--- src/rtl/conv_pkg.sv ---
// Shared definitions for the convolution accelerator's feature-map address logic.
// Default widths are common to the write-side and read-side address generators.
package conv_pkg;

    localparam int CONV_DIMW  = 6;
    localparam int CONV_ADDRW = 12;

    typedef enum logic [1:0] {
        IDLE,
        RUN,
        DONE
    } rd_state_t;

endpackage

--- src/rtl/counter_with_clr.sv ---
// Up-counter with synchronous clear; clear wins over increment.
module counter_with_clr #(
    parameter int OUTW = 6
) (
    input  logic            clk,
    input  logic            reset,
    input  logic            clr,
    input  logic            incr,
    output logic [OUTW-1:0] count
);

    // NOTE: sequential state uses non-blocking assignments so every register samples pre-edge values.
    always_ff @(posedge clk) begin
        if (reset)
            count <= '0;
        else if (clr)
            count <= '0;
        else if (incr)
            count <= count + OUTW'(1);
    end

endmodule

--- src/rtl/conv_window_addr_reader.sv ---
// Reads an N x N raster feature map back as sliding K x K windows, emitting one
// read address per handshake, output pixels in raster order.
module conv_window_addr_reader
    import conv_pkg::*;
#(
    parameter int DIMW  = CONV_DIMW,
    parameter int ADDRW = CONV_ADDRW
) (
    input  logic             clk,
    input  logic             reset,
    input  logic             start,
    input  logic [DIMW-1:0]  n_dim,
    input  logic [DIMW-1:0]  k_dim,
    output logic [ADDRW-1:0] addr_out,
    output logic             addr_valid,
    input  logic             addr_ready,
    output logic             last_in_window,
    output logic             last_in_frame,
    output logic             busy,
    output logic             done
);

    rd_state_t state, state_nxt;

    logic [DIMW-1:0] n_lat, k_lat;
    logic [DIMW-1:0] kc, kr, oc, orow;
    logic [DIMW-1:0] k_max, o_max;
    logic            start_acc, cfg_ok, hs;
    logic            kc_wrap, kr_wrap, oc_wrap;
    logic [ADDRW-1:0] row, col;

    assign start_acc = (state == IDLE) && start;
    assign cfg_ok    = (k_dim != '0) && (n_dim != '0) && (k_dim <= n_dim);
    assign hs        = addr_valid && addr_ready;

    assign k_max   = k_lat - DIMW'(1);
    assign o_max   = n_lat - k_lat;
    assign kc_wrap = (kc == k_max);
    assign kr_wrap = (kr == k_max);
    assign oc_wrap = (oc == o_max);

    always_ff @(posedge clk) begin
        if (reset) begin
            n_lat <= '0;
            k_lat <= '0;
        end else if (start_acc) begin
            n_lat <= n_dim;
            k_lat <= k_dim;
        end
    end

    // Innermost first: kc, kr, oc, orow. Each wraps on its own terminal count
    // only when every inner loop wraps in the same handshake.
    counter_with_clr #(.OUTW(DIMW)) u_kc (
        .clk   (clk),
        .reset (reset),
        .clr   (start_acc || (hs && kc_wrap)),
        .incr  (hs),
        .count (kc)
    );

    counter_with_clr #(.OUTW(DIMW)) u_kr (
        .clk   (clk),
        .reset (reset),
        .clr   (start_acc || (hs && kc_wrap && kr_wrap)),
        .incr  (hs && kc_wrap),
        .count (kr)
    );

    counter_with_clr #(.OUTW(DIMW)) u_oc (
        .clk   (clk),
        .reset (reset),
        .clr   (start_acc || (hs && kc_wrap && kr_wrap && oc_wrap)),
        .incr  (hs && kc_wrap && kr_wrap),
        .count (oc)
    );

    counter_with_clr #(.OUTW(DIMW)) u_or (
        .clk   (clk),
        .reset (reset),
        .clr   (start_acc || (hs && last_in_frame)),
        .incr  (hs && kc_wrap && kr_wrap && oc_wrap),
        .count (orow)
    );

    always_ff @(posedge clk) begin
        if (reset)
            state <= IDLE;
        else
            state <= state_nxt;
    end

    always_comb begin
        state_nxt = state;
        case (state)
            IDLE: if (start) state_nxt = cfg_ok ? RUN : DONE;
            RUN:  if (hs && last_in_frame) state_nxt = DONE;
            DONE: state_nxt = IDLE;
            default: state_nxt = IDLE;
        endcase
    end

    // NOTE: every output gets a default first so no path through the block infers a latch.
    always_comb begin
        addr_valid     = 1'b0;
        busy           = 1'b0;
        done           = 1'b0;
        last_in_window = 1'b0;
        last_in_frame  = 1'b0;
        case (state)
            RUN: begin
                addr_valid     = 1'b1;
                busy           = 1'b1;
                last_in_window = kr_wrap && kc_wrap;
                last_in_frame  = kr_wrap && kc_wrap && (orow == o_max) && oc_wrap;
            end
            DONE: begin
                busy = 1'b1;
                done = 1'b1;
            end
            default: ;
        endcase
    end

    // Registered counters only, so addr_ready never reaches the address path.
    always_comb begin
        row      = ADDRW'(orow) + ADDRW'(kr);
        col      = ADDRW'(oc) + ADDRW'(kc);
        addr_out = row * ADDRW'(n_lat) + col;
    end

endmodule

--- config.mk ---
export PLATFORM = ihp-sg13g2
export DESIGN_NAME = conv_window_addr_reader
export DESIGN_NICKNAME = d
export VERILOG_FILES = /design/src/rtl/conv_pkg.sv /design/src/rtl/counter_with_clr.sv /design/src/rtl/conv_window_addr_reader.sv
export SDC_FILE = /design/constraint.sdc
export NUM_CORES = 1
export LEC_CHECK = 0
export BUFFER_PORTS_ARGS = -buffer_cell sg13g2_buf_2
export CAP_MARGIN = 20
export CORE_MARGIN = 18
export CORE_UTILIZATION = 32
export DETAILED_ROUTE_END_ITERATION = 10
export PLACE_DENSITY_LB_ADDON = 0.05
export SLEW_MARGIN = 20
export SYNTH_ARGS = -nofsm -noshare
export SYNTH_HDL_FRONTEND = slang
export SYNTH_SLANG_ARGS = --single-unit
export TNS_END_PERCENT = 5
--- constraint.sdc ---
create_clock -name clk -period 3.4 [get_ports clk]
set_input_delay 0 -clock clk [delete_from_list [all_inputs] [get_ports clk]]
set_output_delay 0 -clock clk [all_outputs]
set_load 0.05 [all_outputs]
--- ihp-sg13g2_excerpts/config.mk ---
# Some lines of ihp-sg13g2/config.mk
# The design's config.mk overrides what is set with ?=.
export DONT_USE_CELLS += \
sg13g2_lgcp_1 \
sg13g2_sighold \
sg13g2_slgcp_1 \
sg13g2_dfrbp_2
export IO_PLACER_V ?= Metal2
export IO_PLACER_H ?= Metal3
export MIN_ROUTING_LAYER    ?= Metal2
export MAX_ROUTING_LAYER    ?= Metal5
--- ihp-sg13g2_excerpts/tech.lef ---
# Some lines of ihp-sg13g2/lef/sg13g2_tech.lef
LAYER Metal1
  TYPE ROUTING ;
  DIRECTION HORIZONTAL ;
  PITCH 0.42 ;
  WIDTH 0.16 ;
END Metal1
LAYER Metal2
  TYPE ROUTING ;
  DIRECTION VERTICAL ;
  PITCH 0.48 ;
  WIDTH 0.20 ;
END Metal2
LAYER Metal3
  TYPE ROUTING ;
  DIRECTION HORIZONTAL ;
  PITCH 0.42 ;
  WIDTH 0.20 ;
END Metal3
LAYER Metal4
  TYPE ROUTING ;
  DIRECTION VERTICAL ;
  PITCH 0.48 ;
  WIDTH 0.20 ;
END Metal4
LAYER Metal5
  TYPE ROUTING ;
  DIRECTION HORIZONTAL ;
  PITCH 0.42 ;
  WIDTH 0.20 ;
END Metal5
# Some lines of ihp-sg13g2/lef/sg13g2_stdcell.lef
SITE CoreSite
  CLASS CORE ;
  SIZE 0.48 BY 3.78 ;
END CoreSite
--- ihp-sg13g2_excerpts/setRC.tcl ---
# Some lines of ihp-sg13g2/setRC.tcl
# Resistance in kohm and capacitance in pF, per um of wire. Final timing uses extracted values instead.
set_layer_rc -layer Metal2 -resistance 2.53519E-03 -capacitance 1.69121E-04
set_layer_rc -layer Metal3 -resistance 1.54329E-03 -capacitance 1.82832E-04
set_layer_rc -layer Metal4 -resistance 6.31424E-04 -capacitance 1.66454E-04
set_layer_rc -layer Metal5 -resistance 6.84051E-04 -capacitance 8.57431E-05
set_wire_rc -signal -resistance 2.07259E-03 -capacitance 1.73072E-04
set_wire_rc -clock -resistance 2.48603E-03 -capacitance 1.44812E-04
--- ihp-sg13g2_excerpts/cells.lib ---
/* An excerpt, not the whole library; the values are those that the flow read. It holds, for a
   selection of cell families, the type with the most instances after synthesis of run 1. It also
   covers part of the worst setup path after layout of run 1. Delay tables are given for some arcs
   of that path, cut to the rows and columns near its slews and loads. Where several tables fit an
   arc's edges, the slowest sets its delay; tables that set no delay on this path are left out. The
   other tables are samples, cut to their first index points. Everything else is left out. */
/* ihp-sg13g2/lib/sg13g2_stdcell_typ_1p20V_25C.lib */
library (sg13g2_stdcell_typ_1p20V_25C) {
  delay_model : table_lookup;
  capacitive_load_unit (1,pf);
  leakage_power_unit : "1pW";
  time_unit : "1ns";
  voltage_unit : "1V";
  nom_temperature : 25;
  nom_voltage : 1.2;
  operating_conditions (sg13g2_stdcell_typ_1p20V_25C) {
    process : 1;
    temperature : 25;
    voltage : 1.2;
  }
  power_lut_template (POWER_7x7ds1) {
    variable_1 : input_transition_time;
    variable_2 : total_output_net_capacitance;
  }
  lu_table_template (TIMING_DELAY_7x7ds1) {
    variable_1 : input_net_transition;
    variable_2 : total_output_net_capacitance;
  }
  cell (sg13g2_a21o_1) {
    area : 12.7008;
    pin (X) {
      direction : "output";
      function : "((A1*A2)+B1)";
      timing () {
        related_pin : "A2";
        timing_sense : positive_unate;
        timing_type : combinational;
        when : "!B1";
        cell_rise (TIMING_DELAY_7x7ds1) {
          index_1 ("0.0186, 0.0966, 0.174");
          index_2 ("0.001, 0.0234, 0.039");
          values ( \
            "0.0846909, 0.155278, 0.199183", \
            "0.117911, 0.188922, 0.232824", \
            "0.142171, 0.214277, 0.258252" \
          );
        }
      }
    }
    pin (A1) {
      direction : "input";
      capacitance : 0.00271758;
    }
    pin (A2) {
      direction : "input";
      capacitance : 0.00280734;
    }
    pin (B1) {
      direction : "input";
      capacitance : 0.00263163;
    }
  }
  cell (sg13g2_buf_2) {
    area : 9.072;
    pin (X) {
      direction : "output";
      function : "A";
      timing () {
        related_pin : "A";
        timing_sense : positive_unate;
        timing_type : combinational;
        cell_rise (TIMING_DELAY_7x7ds1) {
          index_1 ("0.0186, 0.0966, 0.174");
          index_2 ("0.001, 0.0468, 0.078");
          values ( \
            "0.0560683, 0.126202, 0.169967", \
            "0.0935084, 0.164723, 0.20844", \
            "0.117733, 0.190429, 0.234213" \
          );
        }
      }
    }
    pin (A) {
      direction : "input";
      capacitance : 0.00261926;
    }
  }
  cell (sg13g2_dfrbpq_2) {
    area : 50.8032;
    pin (Q) {
      direction : "output";
      function : "IQ";
      timing () {
        related_pin : "CLK";
        timing_sense : non_unate;
        timing_type : rising_edge;
        cell_fall (TIMING_DELAY_7x7ds1) {
          index_1 ("0.0186, 0.0966, 0.174");
          index_2 ("0.001, 0.0468, 0.078");
          values ( \
            "0.166796, 0.229169, 0.264228", \
            "0.204373, 0.266674, 0.301771", \
            "0.229688, 0.291984, 0.327085" \
          );
        }
      }
    }
    pin (CLK) {
      direction : "input";
      capacitance : 0.00277906;
    }
    pin (D) {
      direction : "input";
      capacitance : 0.00142328;
    }
    pin (RESET_B) {
      direction : "input";
      capacitance : 0.00513072;
    }
    ff (IQ,IQN) {
      clear : "RESET_B'";
      clocked_on : "CLK";
      next_state : "D";
    }
  }
  cell (sg13g2_nand2_1) {
    area : 7.2576;
    cell_leakage_power : 81.2456;
    pin (Y) {
      direction : "output";
      function : "!(A*B)";
    }
    pin (A) {
      direction : "input";
      capacitance : 0.00288593;
    }
    pin (B) {
      direction : "input";
      capacitance : 0.00297812;
    }
  }
  cell (sg13g2_nand4_1) {
    area : 10.8864;
    pin (Y) {
      direction : "output";
      function : "!(A*B*C*D)";
      timing () {
        related_pin : "C";
        timing_sense : negative_unate;
        timing_type : combinational;
        cell_fall (TIMING_DELAY_7x7ds1) {
          index_1 ("0.0186, 0.0966");
          index_2 ("0.001, 0.0234");
          values ( \
            "0.0791897, 0.257114", \
            "0.10484, 0.287102" \
          );
        }
      }
    }
    pin (A) {
      direction : "input";
      capacitance : 0.00287103;
    }
    pin (B) {
      direction : "input";
      capacitance : 0.00301034;
    }
    pin (C) {
      direction : "input";
      capacitance : 0.00302907;
    }
    pin (D) {
      direction : "input";
      capacitance : 0.00299934;
    }
  }
  cell (sg13g2_nor2_1) {
    area : 7.2576;
    cell_leakage_power : 82.9235;
    pin (Y) {
      direction : "output";
      function : "!(A+B)";
    }
    pin (A) {
      direction : "input";
      capacitance : 0.00304068;
    }
    pin (B) {
      direction : "input";
      capacitance : 0.00291906;
    }
  }
  cell (sg13g2_nor3_2) {
    area : 16.3296;
    pin (Y) {
      direction : "output";
      function : "!(A+B+C)";
      timing () {
        related_pin : "B";
        timing_sense : negative_unate;
        timing_type : combinational;
        cell_fall (TIMING_DELAY_7x7ds1) {
          index_1 ("0.0186, 0.0966, 0.174, 0.3294");
          index_2 ("0.001, 0.0468");
          values ( \
            "0.0259962, 0.0790378", \
            "0.0530125, 0.125909", \
            "0.0680966, 0.161696", \
            "0.0881933, 0.215769" \
          );
        }
      }
    }
    pin (A) {
      direction : "input";
      capacitance : 0.00575969;
    }
    pin (B) {
      direction : "input";
      capacitance : 0.0057518;
    }
    pin (C) {
      direction : "input";
      capacitance : 0.00557185;
    }
  }
  cell (sg13g2_o21ai_1) {
    area : 9.072;
    pin (Y) {
      direction : "output";
      function : "!((A1+A2)*B1)";
      timing () {
        related_pin : "A1";
        timing_sense : negative_unate;
        timing_type : combinational;
        cell_rise (TIMING_DELAY_7x7ds1) {
          index_1 ("0.0186, 0.0966, 0.174");
          index_2 ("0.001, 0.0234");
          values ( \
            "0.0668415, 0.223627", \
            "0.0953483, 0.256032", \
            "0.113884, 0.283765" \
          );
        }
      }
    }
    pin (A1) {
      direction : "input";
      capacitance : 0.00337155;
    }
    pin (A2) {
      direction : "input";
      capacitance : 0.0033406;
    }
    pin (B1) {
      direction : "input";
      capacitance : 0.00320963;
    }
  }
  cell (sg13g2_xnor2_1) {
    area : 14.5152;
    cell_leakage_power : 194.767;
    pin (Y) {
      direction : "output";
      function : "!(A^B)";
      timing () {
        related_pin : "B";
        timing_sense : non_unate;
        timing_type : combinational;
        cell_rise (TIMING_DELAY_7x7ds1) {
          index_1 ("0.0966, 0.174, 0.3294");
          index_2 ("0.001, 0.0234");
          values ( \
            "0.0754391, 0.216223", \
            "0.0931871, 0.250497", \
            "0.117208, 0.310498" \
          );
        }
      }
      internal_power () {
        related_pin : "B";
        rise_power (POWER_7x7ds1) {
          index_1 ("0.0186, 0.0966, 0.174");
          index_2 ("0.001, 0.0234");
          values ( \
            "0.00795466, 0.0079216", \
            "0.00761747, 0.00777512", \
            "0.00762305, 0.00778906" \
          );
        }
      }
    }
    pin (A) {
      direction : "input";
      capacitance : 0.00562179;
    }
    pin (B) {
      direction : "input";
      capacitance : 0.00508831;
    }
  }
}
## Word level (Yosys, flattened, before mapping)

Cells that the tools add are included.

- Bits in registers: 38
- Output and inout bits: 17
- Word-level logic and storage cells: 59

- Multipliers: 1
- Eq/ne operators: 8
- Reduce and logical (&&, ||, !) cells: 24
- Magnitude comparators: 1
- Muxes and demuxes: 9
- $add $sub $neg: 9

Operators with widths:

| cell | count |
|---|---|
| $add A6 B1 Y6 const B | 4 |
| $eq A6 B6 Y1 | 4 |
| $add A6 B6 Y7 | 2 |
| $add A12 B7 Y12 | 1 |
| $mul A7 B6 Y12 | 1 |
| $reduce_bool A6 Y1 | 2 |
| $logic_and A1 B1 Y1 | 11 |
| $reduce_or A2 Y1 | 5 |
| $le A6 B6 Y1 | 1 |
| $mux W2 | 3 |
| $sub A6 B1 Y6 const B | 1 |
| $sub A6 B6 Y6 | 1 |
| $mux W1 | 5 |
| $logic_or A1 B1 Y1 | 4 |
| $ne A2 B2 Y1 const B | 2 |
| $pmux W2 S2 | 1 |
| $eq A2 B1 Y1 const B | 1 |
| $eq A2 B2 Y1 const B | 1 |
| $logic_not A2 Y1 | 1 |
| $reduce_and A2 Y1 | 1 |

## Longest topological paths before layout

Gate-level depths: netlist of run 1.

- Depth after elaboration: 9
- Depth in mapped cells: 25
- Mapped depth without buffers: 17

## Modules after synthesis

A second synthesis of run 1 with hierarchy kept.

- Cells, all modules: 928
- Area total of the unflattened synthesis: 10591.6 µm²

Modules (own cells, without submodules):

| module | area each (µm²) | times used | cells an instance |
|---|---|---|---|
| conv_window_addr_reader | 8566.7 | 1 | 816 |
| counter_with_clr | 506.2 | 4 | 28 |

## Worst setup path after synthesis of run 1

OpenSTA, ideal clock, no wires.

- Path kind: register to output
- Start: reg u_or.count[1]
- End: out addr_out[10]
- Data required time: 3.400 ns
- Arrival time: 3.163 ns
- Stages on the path, launching flop included: 24
- Path buffers: 6
- Path slack: 0.237 ns
- Path through: dfrbpq_1 -> buf_8 -> or2_1 -> a221oi_1 -> buf_4 -> nor3_2 -> or2_2 -> buf_4 -> a221oi_1 -> or2_1 -> buf_8 -> xnor2_1 -> xor2_1 -> xnor2_1 -> o21ai_1 -> a21o_1 -> buf_4 -> a21o_2 -> o21ai_1 -> a22oi_1 -> buf_4 -> nand2_2 -> mux2_1 -> nand4_1

- Word-level cells in the longest chain between the ends: 3

RTL lines:

| what | line | RTL |
|---|---|---|
| from (decl) | counter_with_clr.sv:9 | `output logic [OUTW-1:0] count` |
| from (signal assigned) | counter_with_clr.sv:19 | `count <= count + OUTW'(1);` |
| $add A6 B6 Y7 | conv_window_addr_reader.sv:127 | `row = ADDRW'(orow) + ADDRW'(kr);` |
| $mul A7 B6 Y12 | conv_window_addr_reader.sv:129 | `addr_out = row * ADDRW'(n_lat) + col;` |
| $add A12 B7 Y12 | conv_window_addr_reader.sv:129 |  |
| to (decl) | conv_window_addr_reader.sv:14 | `output logic [ADDRW-1:0] addr_out,` |

Every way passes these cells.

## Final worst setup path of run 1

- Start: reg u_or.count[1]
- End: out addr_out[11]

Same word-level chain as after synthesis.

## Cells and area after synthesis of run 1, for the excerpt's cell types

Instances and area:

| cell type | count | area (µm²) |
|---|---|---|
| nand2_1 | 111 | 805.6 |
| xnor2_1 | 94 | 1364.4 |
| nor2_1 | 89 | 645.9 |
| o21ai_1 | 86 | 780.2 |
| a21o_1 | 21 | 266.7 |
| nand4_1 | 16 | 174.2 |
| buf_2 | 12 | 108.9 |
| nor3_2 | 6 | 98.0 |
| types not in the excerpt (32) | 556 | 7365.5 |
| total | 991 | 11609.4 |

## Slew, load and delay along the final worst setup path of run 1

Extracted parasitics: loads include the wires, and delays are computed at the effective capacitance, not at the whole load.

- Path kind: register to output
- Launch clock arrival: 0.1763 ns

Arc by arc:

| cell type | arc | edges | input wire delay (ns) | slew at the input (ns) | load capacitance (pF) | arc delay (ns) |
|---|---|---|---|---|---|---|
| dfrbpq_2 | CLK to Q | rise to fall | 0.0000 | 0.0293 | 0.0196 | 0.1972 |
| or2_1 | A to X | fall to fall | 0.0001 | 0.0426 | 0.0070 | 0.1190 |
| a221oi_1 | B1 to Y | fall to rise | 0.0000 | 0.0383 | 0.0050 | 0.1386 |
| buf_4 | A to X | rise to rise | 0.0000 | 0.1302 | 0.0320 | 0.1513 |
| a21o_1 | A2 to X | rise to rise | 0.0005 | 0.0508 | 0.0130 | 0.1362 |
| buf_1 | A to X | rise to rise | 0.0001 | 0.0657 | 0.0052 | 0.0822 |
| a221oi_1 | B2 to Y | rise to fall | 0.0000 | 0.0320 | 0.0050 | 0.0720 |
| buf_2 | A to X | fall to fall | 0.0000 | 0.0894 | 0.0152 | 0.1133 |
| o21ai_1 | A2 to Y | fall to rise | 0.0003 | 0.0370 | 0.0035 | 0.0834 |
| buf_2 | A to X | rise to rise | 0.0000 | 0.0753 | 0.0277 | 0.1242 |
| a21o_1 | B1 to X | rise to rise | 0.0008 | 0.0670 | 0.0079 | 0.0948 |
| and3_1 | B to X | rise to rise | 0.0001 | 0.0464 | 0.0320 | 0.2099 |
| [2 not listed] | -- | -- | -- | -- | -- | -- |
| buf_1 | A to X | rise to rise | 0.0002 | 0.1410 | 0.0033 | 0.1019 |
| and4_1 | A to X | rise to rise | 0.0000 | 0.0284 | 0.0220 | 0.1953 |
| nor3_2 | B to Y | rise to fall | 0.0001 | 0.1131 | 0.0121 | 0.0750 |
| a21o_2 | A2 to X | fall to fall | 0.0001 | 0.0548 | 0.0082 | 0.1527 |
| o21ai_1 | A1 to Y | fall to rise | 0.0001 | 0.0385 | 0.0038 | 0.0936 |
| a22oi_1 | A2 to Y | rise to fall | 0.0000 | 0.0760 | 0.0061 | 0.0932 |
| buf_4 | A to X | fall to fall | 0.0001 | 0.0800 | 0.0356 | 0.1154 |
| buf_8 | A to X | fall to fall | 0.0017 | 0.0424 | 0.0106 | 0.0777 |
| nand3_1 | B to Y | fall to rise | 0.0001 | 0.0204 | 0.0038 | 0.0383 |
| nand4_1 | C to Y | rise to fall | 0.0000 | 0.0421 | 0.0065 | 0.1308 |
| xnor2_1 | B to Y | fall to rise | 0.0000 | 0.1073 | 0.0097 | 0.1335 |
| buf_8 | A to X | rise to rise | 0.0001 | 0.1157 | 0.0523 | 0.1200 |

- Arrival time: 3.3066 ns
- Data required time: 3.4000 ns
- Path slack: 0.0934 ns

==> flow_summary.json, run 1 <==
{
  "run_status": "finished, final reports clean",
  "r2r_end": "u_or.count[5]$_SDFFE_PP0P_",
  "grt-ovfl-total": 0,
  "r2r_cells": 18,
  "ys_types": 40,
  "setup_viol": 0,
  "cp-endpoint": "addr_out[11]",
  "power_frac_comb_pct": 16.6,
  "via_per_inst": 5.99,
  "crit_fanout": 7,
  "grt_max_degree": 9,
  "layout_common_cells": "buf_1 (158), nand2_1 (111), xnor2_1 (94)",
  "grt_pass1_vias": 6963,
  "start_util_pct": 32.3,
  "timing.rr.start": "n_lat[2]$_SDFFE_PP0P_",
  "grt_usage_pct": 7.32,
  "dp.final_hpwl_um": 23700,
  "vias": 7127,
  "rsz0062_at_grt": "yes",
  "final_nets": 1205,
  "regToRegSetupSlack_ns": 0.55,
  "crit_start": "u_or.count[1]$_SDFFE_PP0P_",
  "synthFlopType": "dfrbpq_1",
  "synth_top_cell_by_area": "dfrbpq_1",
  "synth_seq_cells": 38,
  "gp_congestion": 0.500,
  "num_rows": 50,
  "port_buffers": 32,
  "cts_buffers": 9,
  "cpPeakStageDelay_ns": 0.21,
  "drc": 0,
  "power_switching_share_pct": 22.8,
  "drv_slew": 0,
  "drv_fanout": 0,
  "clock-sinks": 38,
  "drtIter0Drc": 354,
  "fp.coreArea_mm2": 0.0359,
  "final_hold_viol_count": 0,
  "pre_cts_ws_ns": 0.0184,
  "avgRoutedWirePerCell_um": 24.2,
  "crit_arrival_ns": 3.31,
  "dr.pass1.iters": 5,
  "antenna_found_initial": 0,
  "ys_top_cells_by_area": "dfrbpq_1 (16%), xnor2_1 (12%), nand2_1 (6.9%), o21ai_1 (6.7%), a21oi_1 (5.9%)",
  "synth_cells": 991,
  "path_common_cell": "o21ai_1",
  "p_int_w": 0.000888,
  "switching_power_w": 0.000263,
  "area_growth_pct": 14.5,
  "skew_ns": 0.00221,
  "netlist_area_mm2": 0.0116,
  "ys_warn_count": 1,
  "setup.worst_path.start_class": "flop",
  "grt_first_pass_wirelength_um": 44100,
  "fp.dieW_um": 226,
  "n_tap_cell": 0,
  "yosys.area.top_type_share_pct": 16.0,
  "insertion_delay_ns": 0.18,
  "yosysSeqAreaShare_pct": 16.0,
  "critical-path-slowest-cell": "and3_1",
  "power.share.clock_pct": 28.4,
  "diodes": 0,
  "final.period_utilization_pct": 97.3,
  "power_density_mw_per_mm2": 86.7,
  "worst_slack_ns": 0.0934,
  "p_leak_nw": 1440,
  "post-route-min-period_ns": 3.31,
  "max_slew_margin_pct": 85.8,
  "avgSynthCellArea_um2": 11.7,
  "peakVddDrop_v": 0.00169,
  "final_common_cell": "buf_1",
  "fin_tns_setup_ns": 0,
  "cts_tree": "done",
  "required_ns": 3.40,
  "max_clock_freq_mhz": 302,
  "worst_slew_pin_slew_ns": 0.356,
  "die_h_um": 226,
  "seqPwrFrac_pct": 55.1,
  "hold_class": "in -> reg",
  "htree_num_levels": 3,
  "critPathCaptureType": "primary output",
  "clock_path_buffers": 2,
  "drv_cap": 0,
  "ant_nets": 0,
  "drive_above_1_share_pct": 12.1,
  "die_area_mm2": 0.0513,
  "critical_path_class": "reg -> out",
  "io_pins": 33,
  "drt-total-wl_um": 28700,
  "cts_root_buf": "buf_8",
  "path_clk_slew_ns": 0.03,
  "nFillCells": 2522
}
-- cell usage after synthesis (27+ instances only) --
cell      number
xnor2_1       94
o21ai_1       86
nand2_1      111
a221oi_1      31
dfrbpq_1      38
nand3_1       50
a21oi_1       76
buf_1         59
and2_1        27
inv_1         33
xor2_1        30
nor2_1        89
-- registers in the layout, indices dropped and copies added, names as in the netlist --
register / count
state: 2
u_kr.count: 6
k_lat: 6
u_oc.count: 6
n_lat: 6
u_kc.count: 6
u_or.count: 6
-- power groups by stage --
stage / combinational (W) / sequential, W / clock (W)
floorplan: 0.000143 / 0.000629 / 0
global placement: 0.000191 / 0.000640 / 0
detailed placement: 0.000190 / 0.000640 / 0
CTS: 0.000193 / 0.000635 / 0.000335
global route: 0.000216 / 0.000636 / 0.000354
finish: 0.000191 / 0.000634 / 0.000327
-- repair_timing --
item                       in CTS  in global routing
pin swaps                      21                 60
gates resized for setup        14                 44
setup endpoints to repair       3                  4
hold buffers                    3                  0
setup buffers                  31                 60
hold endpoints to repair        6                  0
-- stage by stage --
step | utilization (%) | hold WS, ns | cells | cell area [um^2] | power, W
final | 37.0 | 0.0165 | 1189 | 13300 | 0.00115
after global routing | 37.0 | 0.00276 | 1189 | 13300 | 0.00121
after CTS | 35.1 | 0.00350 | 1129 | 12600 | 0.00116
after detailed placement | 33.5 | 0.174 | 1084 | 12000 | 0.000830
after global placement | 33.5 | 0.176 | 1084 | 12000 | 0.000832
after floorplan | - | 0.103 | 1028 | 11900 | 0.000772
-- cell families after synthesis --
group | synth area share, %
mux | 1.11
compound gates | 22.5
buf+inv | 10.4
xor+xnor | 15.5
flops | 16.0
simple gates | 34.4
other cells | 0.0625
-- routing by layer --
metal   wire, um  track usage [%]  vias to the layer above
Metal2     15700             18.8                     3207
Metal3     12200             11.3                      109
Metal5         0                0                        -
Metal1         -                -                     3811
Metal4       854           0.0171                        0
-- worst max-delay path, delay by kind of cell, from the launching register on --
family	cells	cell delay, ns
compound gates	9	1.01
simple gates	7	0.88
buf+inv	8	0.88
flops	1	0.20
xor+xnor	1	0.13
-- layout make-up --
type	count	area (um^2)	share of cell area, %
Sequential cell	38	1870	14.1
Inverter	33	181	1.37
Clock inverter	2	10.9	0.0819
Clock buffer	9	212	1.60
Timing Repair Buffer	244	2130	16.0
Multi-Input combinational cell	825	8610	64.8
Tie cell	38	276	2.08
-- worst min-delay path by stage --
stage                  start                    end  slack, ns  cells after the start
floorplan           k_dim[0]  k_lat[0]$_SDFFE_PP0P_       0.10                      2
global placement       reset  k_lat[3]$_SDFFE_PP0P_       0.18                      2
detailed placement     reset  k_lat[2]$_SDFFE_PP0P_       0.17                      2
CTS                 k_dim[3]  k_lat[3]$_SDFFE_PP0P_      0.003                      3
global route        k_dim[3]  k_lat[3]$_SDFFE_PP0P_      0.003                      3
finish              k_dim[3]  k_lat[3]$_SDFFE_PP0P_       0.02                      3
Power figures use the tool's default switching activity.
==> inputs of run 2 (changes only) <==
Settings changed: RECOVER_POWER set to 50.
==> run 2 against run 1 <==
Net effect: sequential share of layout area is essentially flat; hold slack better by 0.0011 ns; flip-flop and latch count did not move; first-iteration DRC count fell by 0.56%; worst setup slack worse by 0.0010 ns; clock power about the same; register-to-register slack gained 0.03 ns; power decreased by 0.12%; via count about the same; largest cell class unchanged.
==> flow_summary.json, run 2 (synthesis results as in run 1) <==
{
  "crit_arrival_ns": 3.31,
  "final_nets": 1205,
  "vias": 7130,
  "port_buffers": 32,
  "io_pins": 33,
  "pre_cts_ws_ns": 0.0184,
  "final_hold_viol_count": 0,
  "cpPeakStageDelay_ns": 0.21,
  "power_density_mw_per_mm2": 86.7,
  "clock_path_buffers": 2,
  "clock-sinks": 38,
  "ant_nets": 0,
  "fp.dieW_um": 226,
  "timing.rr.start": "n_lat[2]$_SDFFE_PP0P_",
  "critical-path-slowest-cell": "and3_1",
  "cts_buffers": 9,
  "diodes": 0,
  "n_tap_cell": 0,
  "grt_first_pass_wirelength_um": 44100,
  "final_common_cell": "buf_1",
  "cts_root_buf": "buf_8",
  "critical_path_class": "reg -> out",
  "peakVddDrop_v": 0.00169,
  "drive_above_1_share_pct": 11.5,
  "critPathCaptureType": "primary output",
  "layout_common_cells": "buf_1 (165), nand2_1 (111), xnor2_1 (94)",
  "cp.depth": 25,
  "htree_num_levels": 3,
  "grt-ovfl-total": 0,
  "die_area_mm2": 0.0513,
  "drtIter0Drc": 352,
  "num_rows": 50,
  "via_per_inst": 6.00,
  "dr.pass1.iters": 5,
  "area_growth_pct": 14.3,
  "grt_usage_pct": 7.32,
  "fp.coreArea_mm2": 0.0359,
  "start_util_pct": 32.3,
  "crit_fanout": 7,
  "grt_max_degree": 9,
  "antenna_found_initial": 0,
  "rsz0062_at_grt": "yes",
  "worst_slack_ns": 0.0924,
  "path_clk_slew_ns": 0.03,
  "crit_start": "u_or.count[1]$_SDFFE_PP0P_",
  "setup.worst_path.start_class": "flop",
  "cts_tree": "done",
  "fin_hold_ws_ns": 0.0176,
  "grt_pass1_vias": 6963,
  "cpLargestDelayFamily": "compound AO/OA/AOI/OAI gates",
  "drt-total-wl_um": 28700,
  "insertion_delay_ns": 0.18,
  "drv_cap": 0,
  "run_status": "finished, final reports clean",
  "hp-start": "start",
  "dp.final_hpwl_um": 23700,
  "r2r_cells": 18,
  "post-route-min-period_ns": 3.31,
  "p_leak_nw": 1440,
  "setup_viol": 0,
  "avgRoutedWirePerCell_um": 24.2,
  "min_path_cells": 3,
  "hold_class": "in -> reg",
  "max_clock_freq_mhz": 302,
  "drc": 0,
  "critical_path_buf_inv_count": 8,
  "skew_ns": 0.00254,
  "required_ns": 3.40,
  "final.period_utilization_pct": 97.3,
  "path_common_cell": "o21ai_1",
  "final_util_pct": 37.0,
  "fin_tns_setup_ns": 0,
  "drv_fanout": 0,
  "max_slew_margin_pct": 85.8,
  "worst_slew_pin_slew_ns": 0.356,
  "drv_slew": 0,
  "gp_congestion": 0.500,
  "die_h_um": 226
}
[run 2: cell count changes in the layout (fill, tap and decap cells not counted)]
cell / change
buf_2: -7
buf_1: +7
[run 2: final timing paths]
kind | end | slack (ns)
worst max-delay path | addr_out[11] | 0.09
worst max register to register | u_or.count[5]$_SDFFE_PP0P_ | 0.58
worst min-delay path | state[0]$_SDFFE_PP0P_ | 0.02
worst min register to register | k_lat[4]$_SDFFE_PP0P_ | 0.29
[run 2: tightest hold or removal path, cell delays in order]
cell and delay, ns:
buf_2 0.06, nand3_1 0.04, a21oi_1 0.06
[run 2: area by class of cell]
| class | count | area [um^2] |
|---|---|---|
| inverters | 33 | 181 |
| tie cells | 38 | 276 |
| clock inverters | 2 | 10.9 |
| fillers | 2520 | 22600 |
| repair buffers | 244 | 2120 |
| clock buffers | 9 | 212 |
| multi-input cells | 825 | 8610 |
| flip-flops and latches | 38 | 1870 |
[run 2: per-layer routing]
layer	GRT usage (%)	vias to the layer above	wire, um
Metal1	-	3811	-
Metal2	18.8	3211	15800
Metal3	11.3	108	12200
Metal4	0.0171	0	716
Metal5	0	-	0
[run 2: through the flow]
stage	cells	instance area, um^2	power [W]
after global placement	1084	12000	0.000832
after global routing	1189	13300	0.00120
after detailed placement	1084	12000	0.000830
after CTS	1129	12600	0.00116
final	1189	13300	0.00115
after floorplan	1028	11900	0.000772
[run 2: power by group]
| part | total [W] | switching, W | internal (W) |
|---|---|---|---|
| Clock | 0.000327 | 0.000130 | 0.000196 |
| Sequential | 0.000634 | 0.0000132 | 0.000621 |
| Combinational | 0.000190 | 0.000119 | 0.0000702 |
| Total | 0.00115 | 0.000262 | 0.000887 |
[run 2: timing repair]
item	CTS	global route
pin swaps	21	60
gates resized for setup	14	44
endpoints found under the setup margin	3	4
setup buffers	31	60
hold buffers	3	0
hold endpoints to repair	6	0
